===== src/rtl/idli_pkg.sv =====
// Shared types for the idli core's instruction fetch stage.
// Optional build macro used by the fetch queue: IDLI_FETCH_QUEUE2_EN.
package idli_pkg;

  // Phase of the SQI transaction, mirrored from the memory controller.
  typedef enum logic [1:0] {
    CMD   = 2'd0,
    ADDR  = 2'd1,
    DUMMY = 2'd2,
    DATA  = 2'd3
  } fetch_phase_t;

  // One assembled instruction together with the byte address it came from.
  typedef struct packed {
    logic [15:0] instr;
    logic [15:0] pc;
  } fetch_entry_t;

  // Instructions are 16 bits wide, so each sequential fetch advances the PC by 2 bytes.
  localparam logic [15:0] FETCH_PC_STEP = 16'd2;

  // Address nibble to send for a given nibble index, most-significant nibble first.
  function automatic logic [3:0] fetch_addr_nib(input logic [15:0] addr,
                                                input logic [1:0]  ctr);
    logic [3:0] nib;
    case (ctr)
      2'd0:    nib = addr[15:12];
      2'd1:    nib = addr[11:8];
      2'd2:    nib = addr[7:4];
      default: nib = addr[3:0];
    endcase
    return nib;
  endfunction

endpackage


===== src/rtl/idli_fetch_q_m.sv =====
// Instruction queue between fetch and decode.
// Depth is 2 when IDLI_FETCH_QUEUE2_EN is defined, otherwise 1.
// Flush beats push/pop; a push into a full queue is accepted only together with a pop.
module idli_fetch_q_m
  import idli_pkg::*;
(
  input  logic         gck,
  input  logic         rst,
  input  logic         push,
  input  logic         pop,
  input  logic         flush,
  input  fetch_entry_t push_entry,
  output fetch_entry_t head,
  output logic         vld,
  output logic         full
);

  logic push_eff;
  logic pop_eff;

  assign pop_eff  = pop & vld;
  assign push_eff = push & (~full | pop_eff);

`ifdef IDLI_FETCH_QUEUE2_EN

  fetch_entry_t ent0_q;
  fetch_entry_t ent1_q;
  logic [1:0]   count_q;

  // Two-slot shift queue: slot 0 is always the head, slot 1 moves down on a pop.
  always_ff @(posedge gck) begin
    if (rst) begin
      count_q <= 2'd0;
      ent0_q  <= '0;
      ent1_q  <= '0;
    end else if (flush) begin
      count_q <= 2'd0;
    end else begin
      case ({push_eff, pop_eff})
        2'b10: begin
          if (count_q == 2'd0) ent0_q <= push_entry;
          else                 ent1_q <= push_entry;
          count_q <= count_q + 2'd1;
        end
        2'b01: begin
          ent0_q  <= ent1_q;
          count_q <= count_q - 2'd1;
        end
        2'b11: begin
          if (count_q == 2'd1) begin
            ent0_q <= push_entry;
          end else begin
            ent0_q <= ent1_q;
            ent1_q <= push_entry;
          end
        end
        default: ;
      endcase
    end
  end

  assign head = ent0_q;
  assign vld  = (count_q != 2'd0);
  assign full = (count_q == 2'd2);

`else

  fetch_entry_t ent_q;
  logic         vld_q;

  // Single-slot queue: a push replaces the entry, a lone pop empties it.
  always_ff @(posedge gck) begin
    if (rst) begin
      vld_q <= 1'b0;
      ent_q <= '0;
    end else if (flush) begin
      vld_q <= 1'b0;
    end else if (push_eff) begin
      vld_q <= 1'b1;
      ent_q <= push_entry;
    end else if (pop_eff) begin
      vld_q <= 1'b0;
    end
  end

  assign head = ent_q;
  assign vld  = vld_q;
  assign full = vld_q;

`endif

endmodule


===== src/rtl/idli_fetch_m.sv =====
// Nibble-serial instruction fetch stage: supplies fetch address nibbles to the SQI
// controller, assembles returned words into instructions, queues them for decode and
// requests controller redirects on branches or queue overflow.
// Queue depth is 2 when IDLI_FETCH_QUEUE2_EN is defined, otherwise 1.
module idli_fetch_m
  import idli_pkg::*;
#(
  parameter logic [15:0] RESET_PC = 16'h0000
) (
  input  logic        i_fetch_gck,
  input  logic        i_fetch_rst,
  input  logic [1:0]  i_fetch_ctr,
  input  logic        i_fetch_ctr_last_cycle,
  input  logic [3:0]  i_fetch_rd_data,
  output logic        o_fetch_redirect,
  output logic [3:0]  o_fetch_addr_nib,
  input  logic        i_fetch_branch,
  input  logic [15:0] i_fetch_branch_pc,
  output logic        o_fetch_vld,
  output logic [15:0] o_fetch_instr,
  output logic [15:0] o_fetch_pc,
  input  logic        i_fetch_ack
);

  fetch_phase_t phase_q;
  fetch_phase_t phase_d;
  logic [15:0]  addr_q;
  logic [15:0]  mem_pc_q;
  logic         pending_q;
  logic         prev_data_q;
  logic [11:0]  shift_q;

  logic         last;
  logic         is_data;
  logic         branch_now;
  logic         rx_vld;
  logic         push_try;
  logic         push;
  logic         pop;
  logic         overflow_now;
  logic         redirect;
  logic         redirect_take;
  logic [15:0]  redirect_pc;
  logic [3:0]   addr_nib;

  fetch_entry_t push_entry;
  fetch_entry_t head;
  logic         q_vld;
  logic         q_full;

  assign last       = i_fetch_ctr_last_cycle;
  assign is_data    = (phase_q == DATA);
  assign branch_now = i_fetch_branch & last;

  // Read data lags the controller's sampling by one word, so a word is only real when
  // both this word and the previous one were DATA and no redirect is outstanding.
  assign rx_vld       = is_data & prev_data_q & ~pending_q;
  assign pop          = last & i_fetch_ack & q_vld;
  assign push_try     = last & rx_vld & ~branch_now;
  assign overflow_now = push_try & q_full & ~pop;
  assign push         = push_try & ~overflow_now;

  assign redirect_take = last & redirect;
  assign redirect_pc   = branch_now ? i_fetch_branch_pc : mem_pc_q;

  assign push_entry.instr = {shift_q, i_fetch_rd_data};
  assign push_entry.pc    = mem_pc_q;

  // Phase register tracking the controller's transaction phase.
  always_ff @(posedge i_fetch_gck) begin
    if (i_fetch_rst) phase_q <= CMD;
    else             phase_q <= phase_d;
  end

  // Phase advances once per word; DATA repeats until a redirect restarts the transaction.
  always_comb begin
    phase_d = phase_q;
    if (last) begin
      case (phase_q)
        CMD:     phase_d = ADDR;
        ADDR:    phase_d = DUMMY;
        DUMMY:   phase_d = DATA;
        default: phase_d = redirect ? CMD : DATA;
      endcase
    end
  end

  // Redirect request and address nibble driven straight to the controller.
  always_comb begin
    redirect = 1'b0;
    addr_nib = 4'h0;
    if (is_data) redirect = pending_q | branch_now | overflow_now;
    if (phase_q == CMD) addr_nib = fetch_addr_nib(addr_q, i_fetch_ctr);
  end

  // Datapath: nibble assembly, fetch/issue PC tracking and redirect bookkeeping.
  always_ff @(posedge i_fetch_gck) begin
    if (i_fetch_rst) begin
      addr_q      <= RESET_PC;
      mem_pc_q    <= RESET_PC;
      pending_q   <= 1'b0;
      prev_data_q <= 1'b0;
      shift_q     <= '0;
    end else begin
      if (last) prev_data_q <= is_data;
      if (i_fetch_ctr != 2'd3) shift_q <= {shift_q[7:0], i_fetch_rd_data};
      if (redirect_take) begin
        addr_q    <= redirect_pc;
        mem_pc_q  <= redirect_pc;
        pending_q <= 1'b0;
      end else if (branch_now) begin
        mem_pc_q  <= i_fetch_branch_pc;
        pending_q <= 1'b1;
      end else if (push) begin
        mem_pc_q  <= mem_pc_q + FETCH_PC_STEP;
      end
    end
  end

  idli_fetch_q_m u_queue (
    .gck        (i_fetch_gck),
    .rst        (i_fetch_rst),
    .push       (push),
    .pop        (pop),
    .flush      (branch_now),
    .push_entry (push_entry),
    .head       (head),
    .vld        (q_vld),
    .full       (q_full)
  );

  assign o_fetch_redirect = redirect;
  assign o_fetch_addr_nib = addr_nib;
  assign o_fetch_vld      = q_vld;
  assign o_fetch_instr    = head.instr;
  assign o_fetch_pc       = head.pc;

endmodule


===== config.mk =====
export PLATFORM = asap7
export DESIGN_NAME = idli_fetch_m
export DESIGN_NICKNAME = d
export VERILOG_FILES = /design/src/rtl/idli_pkg.sv /design/src/rtl/idli_fetch_q_m.sv /design/src/rtl/idli_fetch_m.sv
export SDC_FILE = /design/constraint.sdc
export NUM_CORES = 1
export LEC_CHECK = 0
export BUFFER_PORTS_ARGS = -buffer_cell BUFx2_ASAP7_75t_R
export CAP_MARGIN = 10
export CORE_MARGIN = 1
export CORE_UTILIZATION = 40
export CORNER = BC
export CTS_CLUSTER_SIZE = 8
export DETAILED_ROUTE_END_ITERATION = 10
export PLACE_DENSITY = 0.58
export SLEW_MARGIN = 15
export SYNTH_ARGS = -nofsm -noshare
export SYNTH_HDL_FRONTEND = slang
export SYNTH_SLANG_ARGS = --single-unit

===== constraint.sdc =====
# times in ps, capacitances in fF
create_clock -name i_fetch_gck -period 320 [get_ports i_fetch_gck]
set_input_delay 32 -clock i_fetch_gck [delete_from_list [all_inputs] [get_ports i_fetch_gck]]
set_output_delay 32 -clock i_fetch_gck [all_outputs]
set_load 3 [all_outputs]

==> results_dict.tcl, run 1 <==
set metrics [dict create \
    dpl_worst_slack_ps 86.2 \
    ir_drop_v 0.00275 \
    grt_start_max_net_pins 32 \
    outcome "finished clean" \
    design.die.area_um2 207 \
    reg2reg_slack_ps 88 \
    grt_usage_pct 8.27 \
    p_clk_share_pct 33.2 \
    final_util_pct 45.4 \
    crit_fanout 11 \
    die_x_um 14.4 \
    timing.setup.tns_ps 0 \
    rsz0062_at_grt "false" \
    critPathTopFamily "simple AND/OR/NAND/NOR gates" \
    clk_pin_slew_ps 19 \
    cp_slowest_stage_delay_ps 60 \
    ys_ff_latch 81 \
    die_h_um 14.4 \
    setup_ws_ps 45.0 \
    grt_pass1_vias 4245 \
    drtAntennaViolNets 0 \
    finalCritPeriodShare_pct 85.9 \
    drive_above_1_share_pct 36.8 \
    portBuffers 64 \
    diodes 0 \
    numCtsBuffers 9 \
    holdPathStages 2 \
    dr.pass1.iters 4 \
    clock_latency_ps 49 \
    synth_warnings 1 \
    slew_violations 0 \
    rows 45 \
    place_congestion 0.561 \
    coreArea_um2 150 \
    drc 0 \
    grt_pass1_wl_um 2180 \
    cp.buffers_inverters 1 \
    drt-initial-drc-count 130 \
    synth_cell_type_count 34 \
    synth_seq_area_share_pct 38.5 \
    hold_violations 0 \
    root_buffer "BUFx4" \
    fin_crit_ps 275 \
    initial_utilization_pct 41.0 \
    p_int_mw 0.558 \
    cts_resized 0 \
    syn_avg_cell_area_um2 0.126 \
    yosys_most_used_dff "DFFHQNx1" \
    cellLeakagePower_nw 43.8 \
    syn-cell-area_um2 61.3 \
    combPwrFrac_pct 12.5 \
    setup_viol 0 \
    worst_clock_skew_ps 3.28 \
    critPathKind "reg2out" \
    cts_max_path_buffers 2 \
    area_growth_pct 10.7 \
    rr_worst_depth 5 \
    worstMarginPinSlew_ps 112 \
    p_seq_share_pct 54.3 \
    num_vias 4720 \
    cap_violations 0 \
    nNetsFinal 557 \
    ys_async_sr_fraction_pct 0 \
    switching_share_pct 26.8 \
    crit_chain "NOR2x1 > AND3x1 > AND2x2 > OA21x2 > BUFx2" \
    cp-start-kind "register" \
    slowest_stage "DFFHQNx1" \
    htree_levels 3 \
    overflow 0 \
    power_density_mw_per_mm2 11200 \
    hpwl_um 1000 \
    critical_path_depth 5 \
    wire_per_inst_um 2.25 \
    hold_path.class "in2reg" \
    synthCells 487 \
    syn_nets 514 \
    critical_path_required_ps 288 \
    hold_ws_ps 2.57 \
    p_switching_mw 0.204 \
    cts_tree "done" \
    max_freq_ghz 3.64 \
    viasPerCell 7.55 \
    drt_wl_total_um 1410 \
    boundaryPins 65 \
    endpoint_kind "output pin" \
    cts_sinks 81 \
    slew_headroom_pct 64.9 \
    cp.arrival_ps 243 \
]
## flip-flops by register name, indices dropped and copies added (netlist names)
| signal | count |
|---|---|
| prev_data_q | 1 |
| pending_q | 1 |
| u_queue.head | 32 |
| shift_q | 12 |
| u_queue.full | 1 |
| mem_pc_q | 16 |
| phase_q | 2 |
| addr_q | 16 |
## cell usage in the layout (no fill, tap or decap), drive strengths merged, types with 12 or more instances in the layout
cell type | Yosys | layout
AND2 | 12 | 12
BUF | 44 | 91
AO21 | 47 | 47
OA211 | 72 | 72
AOI211 | 16 | 16
DFFHQN | 81 | 81
NAND2 | 42 | 42
NOR2 | 18 | 18
OR3 | 17 | 17
INV | 67 | 68
AND3 | 13 | 13
## cells in the mapped netlist, drive strengths merged (2+ instances only)
library cell,instances,area [um^2]
OA211,72,8.40
NAND3,2,0.321
NOR2,18,1.57
XNOR2,3,0.481
NAND2,42,3.73
AO221,2,0.292
OAI21,4,0.467
AOI211,16,2.80
DFFHQN,81,23.6
AO32,7,0.816
AO21,47,4.11
OR2,6,0.525
OA21,8,0.816
OR3,17,1.49
AOI22,3,0.437
AOI21,3,0.350
INV,67,2.93
AND3,13,1.14
AND4,8,0.816
AND5,2,0.233
OR4,5,0.525
AND2,12,1.11
BUF,44,3.46
## per-stage QoR
| step | power, mW | instances | area [um^2] |
|---|---|---|---|
| final | 0.762 | 625 | 67.8 |
| after global routing | 0.780 | 625 | 67.8 |
| after CTS | 0.764 | 625 | 67.8 |
| after detailed placement | 0.521 | 606 | 65.9 |
| after global placement | 0.522 | 606 | 65.9 |
| after floorplan | 0.507 | 487 | 61.3 |
## per-layer routing
| metal | GRT usage (%) | vias to the layer above | part of all wire [%] | routed length (um) |
|---|---|---|---|---|
| M1 | - | 1785 | - | - |
| M2 | 19.0 | 2582 | 40 | 560 |
| M4 | 2.35 | 51 | 8.7 | 122 |
| M3 | 16.3 | 302 | 49 | 682 |
| M5 | 2.66 | 0 | 2.8 | 40 |
| M6 | 0 | 0 | 0 | 0 |
| M7 | 0 | - | 0 | 0 |
## repair_timing
action                    CTS  global route
hold endpoints to repair    3             0
setup buffers               0             0
hold buffers                3             0
## worst paths after layout
path | startpoint | endpoint
max | phase_q[0] | o_fetch_redirect
min | i_fetch_rd_data[0] | u_queue.head[16]
max reg2reg | phase_q[0] | addr_q[9]
min reg2reg | addr_q[9] | addr_q[9]
## logic make-up after synthesis
logic type	Yosys count	synth area share, %
AND/OR/NAND/NOR	125	18.7
AO/OA/AOI/OAI	167	31.5
XOR/XNOR	3	0.785
flip-flops	81	38.5
buffers and inverters	111	10.4
## layout make-up
type,count,area (um^2)
clock buffer,15,1.65
clock inverter,1,0.0729
fill,819,81.8
inverter,67,2.93
multi-input combinational,295,31.3
sequential,81,23.6
tap,90,2.62
timing repair buffer,76,5.67
## power by group through the flow
| stage | sequential, mW | clock [mW] | combinational [mW] |
|---|---|---|---|
| after floorplan | 0.418 | 0 | 0.0886 |
| after global placement | 0.428 | 0 | 0.0943 |
| final | 0.413 | 0.253 | 0.0951 |
| after detailed placement | 0.427 | 0 | 0.0941 |
| after CTS | 0.413 | 0.256 | 0.0951 |
| after global routing | 0.414 | 0.267 | 0.0993 |
Note: power is estimated with default switching activity, not from simulation.
==> inputs of run 2 (changes only) <==
--- a/config.mk
+++ b/config.mk
@@ -10,3 +10,3 @@
 export CORE_MARGIN = 1
-export CORE_UTILIZATION = 40
+export CORE_UTILIZATION = 26
 export CORNER = BC
@@ -14,3 +14,3 @@
 export DETAILED_ROUTE_END_ITERATION = 10
-export PLACE_DENSITY = 0.58
+export PLACE_DENSITY = 0.41
 export SLEW_MARGIN = 15
--- a/constraint.sdc
+++ b/constraint.sdc
@@ -4,2 +4,2 @@
 set_output_delay 32 -clock i_fetch_gck [all_outputs]
-set_load 3 [all_outputs]
+set_load 0.5 [all_outputs]
==> results_dict.tcl, run 2 (synthesis results as in run 1) <==
set metrics [dict create \
    outcome "finished clean" \
    place_area_um2 66.6 \
    boundaryPins 65 \
    holdPathEnd "mem_pc_q[1]" \
    design_area_um2 69.1 \
    drt-initial-drc-count 119 \
    power_density_mw_per_mm2 11400 \
    viasPerCell 7.06 \
    holdPathStages 3 \
    die_h_um 17.4 \
    critPathKind "reg2out" \
    ctsHoldBuffers 6 \
    cts_sinks 81 \
    setup_viol 0 \
    grt_start_max_net_pins 30 \
    clock_latency_ps 50 \
    worst_clock_skew_ps 3.63 \
    finalCritPeriodShare_pct 88.2 \
    die_x_um 17.4 \
    slew_headroom_pct 64.2 \
    critPathTopFamily "simple AND/OR/NAND/NOR gates" \
    fin_crit_ps 282 \
    cts_setup_buffers 0 \
    max_freq_ghz 3.54 \
    num-fill-cells 1105 \
    cp_slowest_stage_delay_ps 61 \
    rsz0062_at_grt "false" \
    grt_usage_pct 6.44 \
    drive_above_1_share_pct 37.2 \
    critical_path_required_ps 288 \
    numCtsBuffers 9 \
    design.die.area_um2 301 \
    wire_per_inst_um 2.43 \
    place_congestion 0.531 \
    r2r-start "phase_q[0]" \
    cap_violations 0 \
    diodes 0 \
    hold_path.class "in2reg" \
    reg2reg_slack_ps 86 \
    r2r-end "addr_q[1]" \
    crit_fanout 29 \
    cts_tree "done" \
    hpwl_um 1140 \
    drtAntennaViolNets 0 \
    coreArea_um2 231 \
    grt_pass1_wl_um 2410 \
    endpoint_kind "output pin" \
    drt_wl_total_um 1580 \
    cp-start-kind "register" \
    area_growth_pct 12.7 \
    root_buffer "BUFx4" \
    worstMarginPinSlew_ps 114 \
    final_common_cell "DFFHQNx1" \
    clk_pin_slew_ps 21 \
    layout_common_cells "81 x DFFHQNx1, 72 x OA211x2, 71 x BUFx2" \
    overflow 0 \
    nNetsFinal 560 \
    cts_resized 0 \
    slew_violations 0 \
    cp.buffers_inverters 2 \
    cellLeakagePower_nw 44.4 \
    cp.arrival_ps 250 \
    cts_max_path_buffers 2 \
    rows 56 \
    initial_utilization_pct 26.5 \
    dr.pass1.iters 4 \
    portBuffers 64 \
    ir_drop_v 0.00414 \
    grt_pass1_vias 4339 \
    drc 0 \
    hold_violations 0 \
    largest_reg_flops 32 \
    num_vias 4591 \
    slowest_stage "DFFHQNx1" \
    rr_worst_depth 5 \
    htree_levels 3 \
    min_from "i_fetch_branch_pc[1]" \
    timing.setup.tns_ps 0 \
    crit_chain "NOR2x1 > AND3x1 > BUFx6f > AND2x2 > OA21x2 > BUFx2" \
]
==> run 2: where the power goes <==
group / total (mW) / leakage (nW) / switching (mW) / internal [mW]
registers: 0.412 / 13.3 / 0.0181 / 0.394
clock network: 0.280 / 1.60 / 0.157 / 0.123
logic: 0.0967 / 29.5 / 0.0526 / 0.0441
total: 0.789 / 44.4 / 0.228 / 0.561
==> run 2: area by class of cell <==
cell class / instances / area (um^2) / area share (%)
well taps: 112 / 3.27 / 4.73
multi-input cells: 295 / 31.3 / 45.3
inverters: 67 / 2.93 / 4.24
clock inverters: 6 / 0.583 / 0.844
clock buffers: 10 / 1.36 / 1.96
flip-flops and latches: 81 / 23.6 / 34.2
repair buffers: 79 / 6.05 / 8.76
==> run 2: worst max path at each step <==
stage / from / to / slack [ps] / cells after the start
floorplan: prev_data_q / mem_pc_q[6] / 125 / 6
global placement: i_fetch_ctr_last_cycle / u_queue.head[20] / 77 / 6
detailed placement: i_fetch_ctr_last_cycle / u_queue.head[20] / 73 / 6
CTS: phase_q[0] / o_fetch_redirect / 43 / 6
global route: phase_q[0] / o_fetch_redirect / 27 / 6
finish: phase_q[0] / o_fetch_redirect / 38 / 6
==> run 2: tightest hold or removal path: cells and delay by family <==
family | cells | cell delay (ps)
and+or+nand+nor | 1 | 11
AOI/OAI and AO/OA | 1 | 13
buffers and inverters | 1 | 12
==> run 2: layer usage <==
metal | vias up | wire length, um | track usage (%)
M3 | 186 | 758 | 12.9
M2 | 2574 | 691 | 15.0
M5 | 0 | 46 | 1.91
M1 | 1791 | - | -
M7 | - | 0 | 0
M6 | 0 | 0 | 0
M4 | 40 | 83 | 1.67
==> run 2: per-stage QoR <==
step / setup slack, ps / util (%) / total power [mW] / hold WS, ps / cells
final: 37.6 / 29.9 / 0.789 / 3.60 / 650
after global routing: 27.0 / 29.9 / 0.812 / 1.96 / 650
after CTS: 43.0 / 29.9 / 0.795 / 0.457 / 649
after detailed placement: 73.2 / 28.8 / 0.523 / 40.8 / 627
after global placement: 76.9 / 28.8 / 0.523 / 41.2 / 627
after floorplan: 125 / - / 0.505 / 34.6 / 487
==> inputs of run 3 (changes only) <==
Settings changed: CELL_PAD_IN_SITES_DETAIL_PLACEMENT from default to 1, CELL_PAD_IN_SITES_GLOBAL_PLACEMENT from default to 2, PLACE_DENSITY 0.41 to 0.58.
==> results_dict.tcl, run 3 (synthesis results as in run 1) <==
set metrics [dict create \
    critical_path_required_ps 288 \
    slew_headroom_pct 65.6 \
    rr_worst_depth 6 \
    final_common_cell "DFFHQNx1" \
    setup_viol 0 \
    final_util_pct 30.0 \
    r2r-start "phase_q[0]" \
    crit_fanout 11 \
    cp.arrival_ps 246 \
    wire_per_inst_um 2.50 \
    layout_common_cells "81 x DFFHQNx1, 72 x OA211x2, 71 x BUFx2" \
    hold_violations 0 \
    largest_reg_flops 32 \
    combPwrFrac_pct 11.8 \
    worstMarginPinSlew_ps 110 \
    clk_pin_slew_ps 22 \
    viasPerCell 7.02 \
    reg2reg_slack_ps 82 \
    slowest_stage "DFFHQNx1" \
    ir_drop_v 0.00228 \
    cts_tree "done" \
    slew_violations 0 \
    portBuffers 64 \
    cellLeakagePower_nw 44.2 \
    coreArea_um2 231 \
    htree_levels 3 \
    drt-initial-drc-count 141 \
    grt_pass1_wl_um 2480 \
    hpwl_um 1160 \
    numCtsBuffers 9 \
    endpoint_kind "output pin" \
    root_buffer "BUFx4" \
    clock_latency_ps 50 \
    nNetsFinal 559 \
    rows 56 \
    timing.setup.tns_ps 0 \
    max_freq_ghz 3.60 \
    grt_start_max_net_pins 50 \
    dr.pass1.iters 4 \
    cp_slowest_stage_delay_ps 61 \
    rsz0062_at_grt "false" \
    cts_setup_buffers 0 \
    power_density_mw_per_mm2 11700 \
    boundaryPins 65 \
    crit_chain "NOR2x1 > AND3x1 > AND2x2 > OA21x2 > BUFx2" \
    critical_path_depth 5 \
    diodes 0 \
    area_growth_pct 13.0 \
    outcome "finished clean" \
    fin_crit_ps 278 \
    finalCritPeriodShare_pct 86.9 \
    p_switching_mw 0.231 \
    switching_share_pct 28.4 \
    regArea_um2 23.6 \
    critPathTopFamily "simple AND/OR/NAND/NOR gates" \
    drc 0 \
    num_vias 4559 \
    drtAntennaViolNets 0 \
    worst_clock_skew_ps 3.44 \
    num-fill-cells 1283 \
    design.die.area_um2 301 \
    r2r-end "mem_pc_q[10]" \
    p_int_mw 0.580 \
    cap_violations 0 \
    p_clk_share_pct 37.4 \
    grt_usage_pct 6.63 \
    cp-start-kind "register" \
    die_x_um 17.4 \
    drt_wl_total_um 1620 \
    grt_pass1_vias 4362 \
    die_h_um 17.4 \
    cts_max_path_buffers 2 \
    cts_sinks 81 \
    place_congestion 0.540 \
    crit_end "o_fetch_redirect" \
    hold_path.class "in2reg" \
    initial_utilization_pct 26.5 \
    drive_above_1_share_pct 37.1 \
    p_seq_share_pct 50.8 \
    cp.buffers_inverters 1 \
    overflow 0 \
    multi_input_area_um2 31.3 \
    worstSetupStartpoint "phase_q[0]" \
    critPathKind "reg2out" \
]
==> run 3: changes by cell type in the layout (fill, tap and decap cells not counted), sizes merged <==
| cell | delta |
|---|---|
| CKINVDC | +1 |
| INV | -2 |
==> run 3: repair_timing <==
item | 4_1_cts | 5_1_grt
gates resized for setup | 0 | 0
hold endpoints to repair | 4 | 3
hold buffers | 4 | 3
endpoints found under the setup margin | 0 | 0
==> run 3: worst min path at each step <==
stage	cells past startpoint	from	slack [ps]	end
after floorplan	1	i_fetch_branch_pc[10]	35	mem_pc_q[10]
after global placement	1	addr_q[15]	41	addr_q[15]
after detailed placement	1	addr_q[9]	41	addr_q[9]
after CTS	2	i_fetch_rd_data[2]	0.09	u_queue.head[18]
after global routing	2	i_fetch_branch_pc[0]	0.5	mem_pc_q[0]
final	2	i_fetch_branch_pc[0]	3	mem_pc_q[0]
==> run 3: power by group through the flow <==
| stage | Sequential, mW | Clock (mW) | Combinational [mW] |
|---|---|---|---|
| after CTS | 0.412 | 0.308 | 0.0956 |
| after global placement | 0.427 | 0 | 0.0940 |
| after detailed placement | 0.427 | 0 | 0.0943 |
| after floorplan | 0.418 | 0 | 0.0874 |
| after global routing | 0.413 | 0.318 | 0.101 |
| final | 0.412 | 0.303 | 0.0958 |
==> run 3: through the flow <==
step | hold WS, ps | setup WS [ps] | total power [mW] | cell area [um^2] | instances
6_report | 3.45 | 42.0 | 0.811 | 69.2 | 649
3_5_place_dp | 40.7 | 71.3 | 0.522 | 66.4 | 626
5_1_grt | 0.484 | 28.8 | 0.832 | 69.2 | 649
2_1_floorplan | 34.6 | 125 | 0.505 | 61.3 | 487
3_3_place_gp | 40.8 | 74.3 | 0.521 | 66.4 | 626
4_1_cts | 0.0898 | 38.5 | 0.815 | 69.0 | 646
==> run 3: cell type report <==
cell class | instances | area share [%]
Multi-Input combinational cell | 295 | 45.2
Sequential cell | 81 | 34.1
Timing Repair Buffer | 78 | 8.44
Tap cell | 112 | 4.72
Inverter | 67 | 4.23
Clock buffer | 11 | 2.30
Clock inverter | 5 | 1.03
==> run 3: metal layers <==
metal / up-vias / wire (um) / track usage [%]
M2: 2559 / 700 / 15.5
M4: 43 / 81 / 1.50
M6: 0 / 0 / 0
M5: 0 / 42 / 2.11
M7: - / 0 / 0
M1: 1789 / - / -
M3: 168 / 796 / 13.2
